--- config.mk ---
export PLATFORM = asap7
export DESIGN_NAME = shift_reg_univ
export DESIGN_NICKNAME = d
export VERILOG_FILES = /design/src/rtl/shift_reg_pkg.sv /design/src/rtl/shift_reg_ctrl.sv /design/src/rtl/shift_reg_univ.sv
export SDC_FILE = /design/constraint.sdc
export NUM_CORES = 1
export LEC_CHECK = 0
export BUFFER_PORTS_ARGS = -buffer_cell BUFx4_ASAP7_75t_R
export CORE_UTILIZATION = 35
export CORNER = WC
export CTS_CLUSTER_DIAMETER = 20
export DETAILED_ROUTE_END_ITERATION = 8
export PLACE_DENSITY_LB_ADDON = 0.25
export SLEW_MARGIN = 0
export SYNTH_ARGS = -nofsm -noshare
export SYNTH_HDL_FRONTEND = slang
export SYNTH_SLANG_ARGS = --single-unit
--- constraint.sdc ---
# times in ps, capacitances in fF
create_clock -name clk -period 551 [get_ports clk]
set_clock_uncertainty 5 [all_clocks]
set_input_delay 110.2 -clock clk [delete_from_list [all_inputs] [get_ports clk]]
set_output_delay 110.2 -clock clk [all_outputs]
set_load 0.5 [all_outputs]
--- src/rtl/shift_reg_pkg.sv ---
// Shared encodings for the universal shift register: operation modes and
// burst controller states.
package shift_reg_pkg;
  localparam logic [2:0] MODE_HOLD = 3'b000;
  localparam logic [2:0] MODE_SHR  = 3'b001;
  localparam logic [2:0] MODE_SHL  = 3'b010;
  localparam logic [2:0] MODE_ROR  = 3'b011;
  localparam logic [2:0] MODE_ROL  = 3'b100;
  localparam logic [2:0] MODE_LOAD = 3'b101;

  typedef enum logic {ST_IDLE = 1'b0, ST_RUN = 1'b1} state_t;
endpackage

--- src/rtl/shift_reg_ctrl.sv ---
// Burst controller: accepts start, counts down latched operations and
// produces the apply strobe, effective mode, busy and a one-cycle done.
module shift_reg_ctrl
  import shift_reg_pkg::*;
#(
  parameter int CW = 8
) (
  input  logic          clk,
  input  logic          rst,
  input  logic          ce,
  input  logic [2:0]    mode,
  input  logic          start,
  input  logic [CW-1:0] count,
  output logic          apply,
  output logic [2:0]    eff_mode,
  output logic          busy,
  output logic          done
);
  state_t        state;
  logic [CW-1:0] cnt;
  logic [2:0]    lmode;

  // The start edge itself performs no operation, so start masks apply in IDLE.
  assign apply    = ce & ((state == ST_RUN) | ~start);
  assign eff_mode = (state == ST_RUN) ? lmode : mode;

  always_ff @(posedge clk or posedge rst) begin
    if (rst) begin
      state <= ST_IDLE;
      cnt   <= '0;
      lmode <= MODE_HOLD;
      busy  <= 1'b0;
      done  <= 1'b0;
    end else begin
      done <= 1'b0;
      case (state)
        ST_IDLE: begin
          if (ce && start) begin
            lmode <= mode;
            cnt   <= count;
            if (count == '0) begin
              done <= 1'b1;
            end else begin
              state <= ST_RUN;
              busy  <= 1'b1;
            end
          end
        end
        ST_RUN: begin
          if (ce) begin
            cnt <= cnt - CW'(1);
            if (cnt == CW'(1)) begin
              state <= ST_IDLE;
              busy  <= 1'b0;
              done  <= 1'b1;
            end
          end
        end
        default: state <= ST_IDLE;
      endcase
    end
  end
endmodule

--- src/rtl/shift_reg_univ.sv ---
// Universal N-bit shift register: shift, rotate, parallel load, free-run or
// counted bursts sequenced by shift_reg_ctrl.
module shift_reg_univ
  import shift_reg_pkg::*;
#(
  parameter int N  = 4,
  parameter int CW = 8
) (
  input  logic          clk,
  input  logic          rst,
  input  logic          ce,
  input  logic [2:0]    mode,
  input  logic          d_r,
  input  logic          d_l,
  input  logic [N-1:0]  pd,
  input  logic          start,
  input  logic [CW-1:0] count,
  output logic [N-1:0]  q,
  output logic          so_r,
  output logic          so_l,
  output logic          busy,
  output logic          done
);
  logic         apply;
  logic [2:0]   eff_mode;
  logic [N-1:0] q_nxt;

  shift_reg_ctrl #(.CW(CW)) u_ctrl (
    .clk      (clk),
    .rst      (rst),
    .ce       (ce),
    .mode     (mode),
    .start    (start),
    .count    (count),
    .apply    (apply),
    .eff_mode (eff_mode),
    .busy     (busy),
    .done     (done)
  );

  // Codes 110/111 fall through to hold.
  always_comb begin
    q_nxt = q;
    case (eff_mode)
      MODE_SHR:  q_nxt = {d_r, q[N-1:1]};
      MODE_SHL:  q_nxt = {q[N-2:0], d_l};
      MODE_ROR:  q_nxt = {q[0], q[N-1:1]};
      MODE_ROL:  q_nxt = {q[N-2:0], q[N-1]};
      MODE_LOAD: q_nxt = pd;
      default:   q_nxt = q;
    endcase
  end

  always_ff @(posedge clk or posedge rst) begin
    if (rst)        q <= '0;
    else if (apply) q <= q_nxt;
  end

  assign so_r = q[0];
  assign so_l = q[N-1];
endmodule

==> results of run 1 <==
[cells in the mapped netlist]
cell type | instances | area share
INVx1 | 19 | 0.045
DFFASRHQNx1 | 18 | 0.37
NAND2x1 | 16 | 0.075
AO21x1 | 11 | 0.052
OA21x2 | 11 | 0.060
AND3x1 | 6 | 0.028
AO221x1 | 6 | 0.047
NOR2x1 | 6 | 0.028
BUFx2 | 5 | 0.020
OAI21x1 | 5 | 0.031
AND2x2 | 4 | 0.019
AND4x1 | 4 | 0.022
OR2x2 | 4 | 0.019
OR3x1 | 4 | 0.019
AOI21x1 | 3 | 0.019
BUFx3 | 3 | 0.014
OA211x2 | 3 | 0.019
AO22x1 | 2 | 0.014
AO32x1 | 2 | 0.013
AOI211x1 | 2 | 0.019
AOI22x1 | 2 | 0.016
AND5x1 | 1 | 0.0063
AO211x2 | 1 | 0.013
INVx4 | 1 | 0.0047
NAND2x2 | 1 | 0.0079
OAI22x1 | 1 | 0.0079
OR4x1 | 1 | 0.0055
OR5x1 | 1 | 0.0063
TIEHIx1 | 1 | 0.0024
[registers in the layout, summed over array words and instances, names as in the netlist]
name / cells
q: 4
u_ctrl.lmode: 3
u_ctrl.state: 1
u_ctrl.done: 1
u_ctrl.cnt: 8
u_ctrl.busy: 1
[placed cells by master, fill, tap and decap left out, drive strengths merged, types with 4 or more instances in the layout]
cell	instances
AND2	4
AND3	6
AND4	4
AO21	11
AO221	6
BUF	33
DFFASRHQN	18
INV	20
NAND2	17
NOR2	6
OA21	11
OAI21	5
OR2	4
OR3	4
TIEHI	18
[through the flow]
step	worst slack, ps	total power, mW
2_1_floorplan	122	0.143
3_3_place_gp	86.7	0.158
3_5_place_dp	73.5	0.159
4_1_cts	68.5	0.178
5_1_grt	46.5	0.184
6_report	68.2	0.177
[worst max path at each step]
| stage | slack, ps | start | cells after the start | end |
|---|---|---|---|---|
| 5_1_grt | 47 | u_ctrl.state | 6 | q[3] |
| 3_3_place_gp | 87 | u_ctrl.state | 6 | q[3] |
| 2_1_floorplan | 122 | u_ctrl.state | 7 | q[3] |
| 3_5_place_dp | 73 | u_ctrl.state | 6 | q[3] |
| 6_report | 68 | u_ctrl.state | 6 | q[3] |
| 4_1_cts | 69 | u_ctrl.state | 6 | q[3] |
[cell families after synthesis]
family                 Yosys count
other                            1
DFF                             18
and+or+nand+nor                 48
buffers and inverters           28
AOI/OAI and AO/OA               49
[final cells by class]
type / count / area (um^2)
fillers: 292 / 27.3
multi-input cells: 97 / 10.1
clock buffers: 4 / 0.394
tie cells: 18 / 0.787
flip-flops and latches: 18 / 6.82
repair buffers: 29 / 2.93
inverters: 20 / 0.919
well taps: 52 / 1.52
[worst reg2reg max path, stage delays in order, from the launching register on]
cell and delay (ps):
DFFASRHQNx1 150, INVx4 54, NAND2x1 53, AOI211x1 70
OAI21x1 50, OR2x2 40, AO32x1 34
[metal layers]
| metal | part of all wire | routed length, um | track usage | up-vias |
|---|---|---|---|---|
| M1 | - | - | - | 570 |
| M6 | 0 | 0 | 0 | 0 |
| M5 | 0.060 | 22 | 0.0251 | 0 |
| M7 | 0 | 0 | 0 | - |
| M2 | 0.39 | 143 | 0.126 | 781 |
| M3 | 0.47 | 173 | 0.104 | 94 |
| M4 | 0.076 | 28 | 0.0118 | 24 |
[report_power, final]
part | leakage (nW) | internal (mW) | switching (mW) | total, mW
clock network | 6.13 | 0.00915 | 0.00951 | 0.0187
logic | 167 | 0.0504 | 0.0411 | 0.0916
registers | 47.9 | 0.0492 | 0.0173 | 0.0665
total | 221 | 0.109 | 0.0679 | 0.177
==> results_dict.tcl, run 1 <==
set metrics [dict create \
    outcome "complete, no violations" \
    cts.hold.buffers_added 0 \
    fp.dieW_um 9.28 \
    reg2reg_to "q[3]" \
    leakage_nw 221 \
    syn_area_um2 18.6 \
    post-route-util 0.463 \
    clock_latency_ps 67 \
    track_usage 0.0546 \
    postCtsSetupBuffers 0 \
    slew_violations 0 \
    die-area_um2 86.2 \
    std_cell_rows 26 \
    worst_slew_pin_slew_ps 250 \
    setup_viol 0 \
    reg2regPathDepth 6 \
    gr-total-overflow 0 \
    antenna_left 0 \
    cp.arrival_ps 519 \
    cp-start-kind "flop" \
    crit_required_ps 587 \
    rsz0062_at_grt "false" \
    syn_avg_cell_area_um2 0.129 \
    syn_inst 144 \
    finalHoldViolCount 0 \
    wirelength_um 367 \
    cts_tree "done" \
    grt_first_pass_wirelength_um 617 \
    drt-pass1-iter-count 4 \
    initial_core_util 0.365 \
    drtIter0Drc 48 \
    setup_tns_ps 0 \
    htreeDepth 1 \
    place_area_um2 23.1 \
    cts_resized 0 \
    synth-seq-cells 18 \
    place_inst 234 \
    critPathTopFamily "compound AO/OA/AOI/OAI gates" \
    area_growth_pct 26.7 \
    die_y_um 9.28 \
    clockRootBuffer "BUFx2" \
    yosysWarnings 1 \
    nNetsFinal 208 \
    r2r_setup_slack_ps 68 \
    period_needed_ps 483 \
    r2r_start "u_ctrl.state" \
    cts.sinks 18 \
    routed_via_density 6.17 \
    numCtsBuffers 3 \
    p_per_area_mw_per_mm2 7520 \
    grt_pass1_vias 1443 \
    io_pins 29 \
    critPathSlowestCell "DFFASRHQNx1" \
    drive_gt1_frac 0.312 \
    finalInstanceArea_um2 23.5 \
    cpPeakStageDelay_ps 150 \
    drc 0 \
    holdWs_ps 77.5 \
    numPortBuffers 28 \
    ir_drop_mv 1.47 \
    yosysSeqAreaShare 0.368 \
    cp_cell_sequence "INVx4 -> NAND2x1 -> AOI211x1 -> OAI21x1 -> OR2x2 -> AO32x1" \
    holdPathStages 2 \
    wl_per_cell_um 1.54 \
    crit_type "flop to flop" \
    hold_path.class "primary input to flop" \
    min_from "mode[2]" \
    place_congestion 0.490 \
    clk_pin_slew_ps 50 \
    synth_simple_gate_area_share 0.236 \
    crit_fanout 16 \
    synth_adder_area_share 0 \
    clockBufferDepth 2 \
    crit_path_end_kind "flop" \
    max_freq_mhz 2070 \
    place.detailed.hpwl_um 295 \
    path_buf_inv 1 \
    synth_comb_area_leader "compound AO/OA/AOI/OAI gates" \
    min_period_over_period 0.876 \
    drv_cap 0 \
    synth_compound_area_frac 0.310 \
    yosys.cell_types.count 29 \
    fin_cells 238 \
    num_vias 1469 \
    antenna_cells 0 \
    grt_max_degree 19 \
    slew_headroom 0.217 \
    holdPathEnd "u_ctrl.lmode[2]" \
    core_area_um2 50.8 \
    synthXorXnorAreaFrac 0 \
]
No activity file was read; power rests on OpenSTA's default activity.
==> run 2: changes to the inputs <==
--- a/config.mk
+++ b/config.mk
@@ -6,7 +6,7 @@
 export NUM_CORES = 1
 export LEC_CHECK = 0
 export BUFFER_PORTS_ARGS = -buffer_cell BUFx4_ASAP7_75t_R
-export CORE_UTILIZATION = 35
+export CORE_UTILIZATION = 51
 export CORNER = WC
 export CTS_CLUSTER_DIAMETER = 20
 export DETAILED_ROUTE_END_ITERATION = 8
==> run 2 against run 1 <==
Compared with the run above: core utilization up 19 points; maximum frequency up 9.8%; largest power group unchanged; clock power down 30%; flip-flop and latch count stayed put; worst hold slack improved by 3.1 ps; non-clock buffer count is the same; sequential power is 0.6% lower.
==> results_dict.tcl, run 2 (synthesis results as in run 1) <==
set metrics [dict create \
    core_area_um2 35.6 \
    crit_fanout 16 \
    antenna_left 0 \
    final_common_cell "BUFx4" \
    fp.dieW_um 8.03 \
    total_power_mw 0.172 \
    largest_register "u_ctrl.cnt" \
    top_regs "u_ctrl.cnt: 8 flops, q: 4 flops, u_ctrl.lmode: 3 flops" \
    num_vias 1474 \
    min_period_over_period 0.798 \
    r2r_start "u_ctrl.state" \
    initial_core_util 0.521 \
    routed_via_density 6.44 \
    place.detailed.hpwl_um 292 \
    track_usage 0.0714 \
    grt_max_degree 19 \
    rsz0062_at_grt "false" \
    slew_headroom 0.251 \
    grt_pass1_vias 1434 \
    drv_cap 0 \
    area_growth_pct 24.5 \
    period_needed_ps 440 \
    max_freq_mhz 2270 \
    place_inst 226 \
    reg2regPathDepth 6 \
    worst_slew_pin_slew_ps 240 \
    ir_drop_mv 1.82 \
    gr-total-overflow 0 \
    clock_latency_ps 65 \
    die-area_um2 64.5 \
    postCtsSetupBuffers 0 \
    antenna_cells 0 \
    hold_path.class "primary input to flop" \
    numCtsBuffers 3 \
    drc 0 \
    r2r_setup_slack_ps 111 \
    drtIter0Drc 41 \
    leakage_nw 217 \
    cts_tree "done" \
    cts_resized 0 \
    std_cell_rows 22 \
    setup_viol 0 \
    clockRootBuffer "BUFx2" \
    die_y_um 8.03 \
    setup_tns_ps 0 \
    p_per_area_mw_per_mm2 7440 \
    holdPathStages 2 \
    cts.hold.buffers_added 0 \
    drt-pass1-iter-count 2 \
    nNetsFinal 208 \
    clockBufferDepth 2 \
    cp-start-kind "flop" \
    dr_wl_m4_um 25 \
    outcome "complete, no violations" \
    reg2reg_to "q[3]" \
    htreeDepth 1 \
    grt_first_pass_wirelength_um 605 \
    clk_pin_slew_ps 45 \
    holdWs_ps 80.6 \
    crit_type "flop to flop" \
    holdPathEnd "u_ctrl.lmode[2]" \
    cp.arrival_ps 478 \
    layout_common_cells "28 x BUFx4, 19 x INVx1, 18 x DFFASRHQNx1, 18 x TIEHIx1, 16 x NAND2x1" \
    finalHoldViolCount 0 \
    crit_required_ps 589 \
    largest_reg_flops 8 \
    cts.sinks 18 \
    fin_cells 229 \
    wl_per_cell_um 1.59 \
    min_from "mode[2]" \
    wirelength_um 363 \
    crit_path_end_kind "flop" \
    io_pins 29 \
    wl_m2_um 133 \
    numPortBuffers 28 \
    top_layer_used "M5" \
    drive_gt1_frac 0.308 \
    route.m3.wl_um 182 \
    place_congestion 0.469 \
    slew_violations 0 \
]
-- run 2: changes by cell type in the layout (fill, tap and decap cells not counted) --
cell | previous run | this run
BUFx8 | 1 | 0
-- run 2: critical path: stages, from the launching register on --
cell         delay [ps]
DFFASRHQNx1         123
INVx4                44
NAND2x1              47
AOI211x1             71
OAI21x1              51
OR2x2                41
AO32x1               35
-- run 2: report_power, final --
group	internal, mW	leakage, nW	switching [mW]
Combinational	0.0504	167	0.0422
Sequential	0.0492	47.9	0.0168
Clock	0.00441	2.83	0.00866
-- run 2: worst max path at each step --
| stage | slack, ps | depth (start not counted) | end | start |
|---|---|---|---|---|
| floorplan | 122 | 7 | q[3] | u_ctrl.state |
| global placement | 129 | 6 | q[3] | u_ctrl.state |
| detailed placement | 114 | 6 | q[3] | u_ctrl.state |
| CTS | 114 | 6 | q[3] | u_ctrl.state |
| global route | 94 | 6 | q[3] | u_ctrl.state |
| finish | 111 | 6 | q[3] | u_ctrl.state |
-- run 2: final cells by class --
class	count	area (um^2)
Inverter	20	0.919
Multi-Input combinational cell	97	10.1
Timing Repair Buffer	29	2.93
Tap cell	44	1.28
Tie cell	18	0.787
Fill cell	202	12.5
Clock buffer	3	0.219
Sequential cell	18	6.82
-- run 2: routing by layer --
metal	global-route usage	up-vias
M1	-	569
M6	0	0
M3	0.146	85
M4	0.0176	26
M2	0.153	794
M5	0.0330	0
M7	0	-
-- run 2: stage by stage --
step / setup slack (ps) / utilization / instance area (um^2)
after floorplan: 122 / - / 19.3
after detailed placement: 114 / 0.643 / 22.9
after global routing: 94.1 / 0.649 / 23.1
after CTS: 114 / 0.649 / 23.1
final: 111 / 0.649 / 23.1
after global placement: 129 / 0.643 / 22.9
==> run 3: changes to the inputs <==
--- a/config.mk
+++ b/config.mk
@@ -5,6 +5,7 @@
 export SDC_FILE = /design/constraint.sdc
 export NUM_CORES = 1
 export LEC_CHECK = 0
+export ABC_AREA = 1
 export BUFFER_PORTS_ARGS = -buffer_cell BUFx4_ASAP7_75t_R
 export CORE_UTILIZATION = 51
 export CORNER = WC
==> constraint.sdc (replaced) <==
# times in ps, capacitances in fF
create_clock -name clk -period 440 [get_ports clk]
set_clock_uncertainty 5 [all_clocks]
set_input_delay 88 -clock clk [delete_from_list [all_inputs] [get_ports clk]]
set_output_delay 88 -clock clk [all_outputs]
set_load 0.5 [all_outputs]
==> run 3 against run 2 <==
Compared with the run above: sequential share of layout area fell by 4.7 points; register-to-register slack got worse by 99 ps; first-iteration DRC count fell by 56%; sequential power rose by 23%; clock-buffer cell count rose by 1; global-route usage rose by 0.43 points; critical path type unchanged; largest cell class unchanged; highest routed layer unchanged.
==> results_dict.tcl, run 3 <==
set metrics [dict create \
    ys.flop_type "DFFASRHQNx1" \
    htreeDepth 1 \
    leakage_nw 284 \
    die-area_um2 70.2 \
    wl_per_cell_um 1.46 \
    critPathTopFamily "simple AND/OR/NAND/NOR gates" \
    fin_cells 278 \
    worst_slack_ps 12.4 \
    area_growth_pct 32.4 \
    synthArstFlopShare 1.00 \
    drt-pass1-iter-count 2 \
    grt_max_degree 19 \
    yosysSeqAreaShare 0.329 \
    min_period_over_period 0.972 \
    fp.dieW_um 8.38 \
    min_from "count[2]" \
    gr-total-overflow 0 \
    yosys.cell_types.count 26 \
    numPortBuffers 28 \
    initial_core_util 0.529 \
    cpPeakStageDelay_ps 131 \
    drv_cap 0 \
    outcome "complete, no violations" \
    r2r_start "u_ctrl.state" \
    yosysWarnings 1 \
    cts.hold.buffers_added 0 \
    total_power_mw 0.309 \
    post-route-util 0.700 \
    drtIter0Drc 18 \
    path_buf_inv 1 \
    finalHoldViolCount 0 \
    cts.sinks 18 \
    nNetsFinal 254 \
    worst_slew_pin_slew_ps 245 \
    syn_area_um2 20.7 \
    crit_required_ps 475 \
    cp.arrival_ps 463 \
    clockBufferDepth 2 \
    grt_pass1_vias 1611 \
    largest_reg_flops 8 \
    slew_violations 0 \
    antenna_left 0 \
    rsz0062_at_grt "true" \
    die_y_um 8.38 \
    period_needed_ps 428 \
    crit_path_end_kind "flop" \
    synth_largest_area_cell "DFFASRHQNx1" \
    clock_latency_ps 67 \
    antenna_cells 0 \
    critPathSlowestCell "DFFASRHQNx1" \
    crit_fanout 6 \
    syn_avg_cell_area_um2 0.124 \
    largest_register "u_ctrl.cnt" \
    p_per_area_mw_per_mm2 11300 \
    place_inst 259 \
    track_usage 0.0757 \
    top_regs "u_ctrl.cnt: 8 flops, q: 4 flops, u_ctrl.lmode: 3 flops" \
    cp_cell_sequence "BUFx3 -> NOR2x1 -> NOR2x1 -> NAND2x1 -> NAND2x2 -> OAI21x1 -> NOR2x1 -> AOI21x1" \
    num_vias 1643 \
    clk_pin_slew_ps 50 \
    crit_type "flop to flop" \
    final_common_cell "NOR2x1" \
    cp-startpoint "u_ctrl.state" \
    syn_inst 167 \
    pre_cts_ws_ps -5.58 \
    max_freq_mhz 2340 \
    place.detailed.hpwl_um 326 \
    cp-start-kind "flop" \
    clockRootBuffer "BUFx2" \
    io_pins 29 \
    numCtsBuffers 3 \
    yosysMostFrequentCell "NOR2x1" \
    wirelength_um 407 \
    routed_via_density 5.91 \
    ys_top_cells_by_count "32 x NOR2x1, 21 x INVx1, 21 x NAND2x1" \
    dr_wl_m4_um 26 \
    synthTopCellsByArea "DFFASRHQNx1 33%, NOR2x1 13%, NAND2x1 8.9%, AOI21x1 7.9%, OAI21x1 6.2%" \
    synth-seq-cells 18 \
    drc 0 \
    drive_gt1_frac 0.315 \
    ir_drop_mv 4.00 \
    hold_path.class "primary input to flop" \
    cpMostUsedCell "NOR2x1" \
    fill_cells 206 \
    wl_m2_um 150 \
    slew_headroom 0.234 \
    layout_common_cells "30 x NOR2x1, 28 x BUFx4, 21 x INVx1" \
    grt_first_pass_wirelength_um 666 \
    yosysTopAreaCellShare 0.329 \
    place_congestion 0.480 \
    std_cell_rows 23 \
    core_area_um2 39.2 \
    route.m3.wl_um 207 \
    cts_tree "done" \
    setup_viol 0 \
]
run 3: cell types whose count changed in the layout (fill, tap and decap cells not counted), moves of 4 or more:
cell and delta:
AO21x1 -4, AOI21x1 +11, NOR3x1 +4, OAI21x1 +6, BUFx3 +6, OA21x2 -6
NAND2x1 +4, AO221x1 -6, NOR2x2 +4, BUFx2 +12, NOR2x1 +24
run 3: cells by family (layout without fill, tap and decap cells):
kind of cell	Yosys count	after routing	share of synthesized area
AOI/OAI and AO/OA	43	43	0.235
buffers and inverters	28	76	0.0815
DFF	18	18	0.329
other	1	18	0.00211
and+or+nand+nor	77	77	0.353
run 3: cell type report:
cell class                 count  area [um^2]  area share
multi-input combinational    120         12.4       0.450
tie                           18        0.787      0.0287
sequential                    18         6.82       0.248
inverter                      22        0.991      0.0361
tap                           46         1.34      0.0488
clock buffer                   4        0.394      0.0143
timing repair buffer          50         4.77       0.174
run 3: metal layers:
layer  part of all wire  track usage
M2                 0.37        0.159
M3                 0.51        0.159
M4                0.064       0.0204
M5                0.054       0.0309
M6                    0            0
M7                    0            0
run 3: path summary, 6_finish.rpt:
kind | to | slack [ps] | depth (start not counted)
max | q[1] | 12 | 8
min | u_ctrl.cnt[2] | 49 | 3
max reg2reg | q[1] | 12 | 8
min reg2reg | u_ctrl.cnt[2] | 83 | 1
max in group asynchronous | u_ctrl.cnt[0] | 296 | 2
min in group asynchronous | u_ctrl.lmode[1] | 82 | 2
run 3: timing repair:
item / 4_1_cts / 5_1_grt
gates resized for setup: 2 / 8
setup endpoints to repair: 3 / 3
setup buffers: 3 / 12
cloned: 0 / 0
pin swaps: 2 / 7
hold endpoints to repair: 0 / 0
run 3: worst reg2reg max path, stage delays in order, from the launching register on:
cell	delay, ps
DFFASRHQNx1	131
BUFx3	52
NOR2x1	21
NOR2x1	31
NAND2x1	40
NAND2x2	22
OAI21x1	44
NOR2x1	37
AOI21x1	20
run 3: power by group:
| part | leakage [nW] | internal [mW] | switching, mW |
|---|---|---|---|
| Sequential | 43.7 | 0.0637 | 0.0174 |
| Clock | 6.13 | 0.0115 | 0.0119 |
| Combinational | 235 | 0.0940 | 0.110 |
run 3: through the flow:
stage / hold WS [ps] / cell area (um^2) / setup TNS, ps
after global routing: 44.7 / 27.5 / -1.44
after global placement: 84.9 / 25.5 / 0
after floorplan: 78.0 / 21.5 / 0
after CTS: 47.0 / 26.3 / 0
final: 48.7 / 27.5 / 0
after detailed placement: 85.2 / 25.5 / -9.16
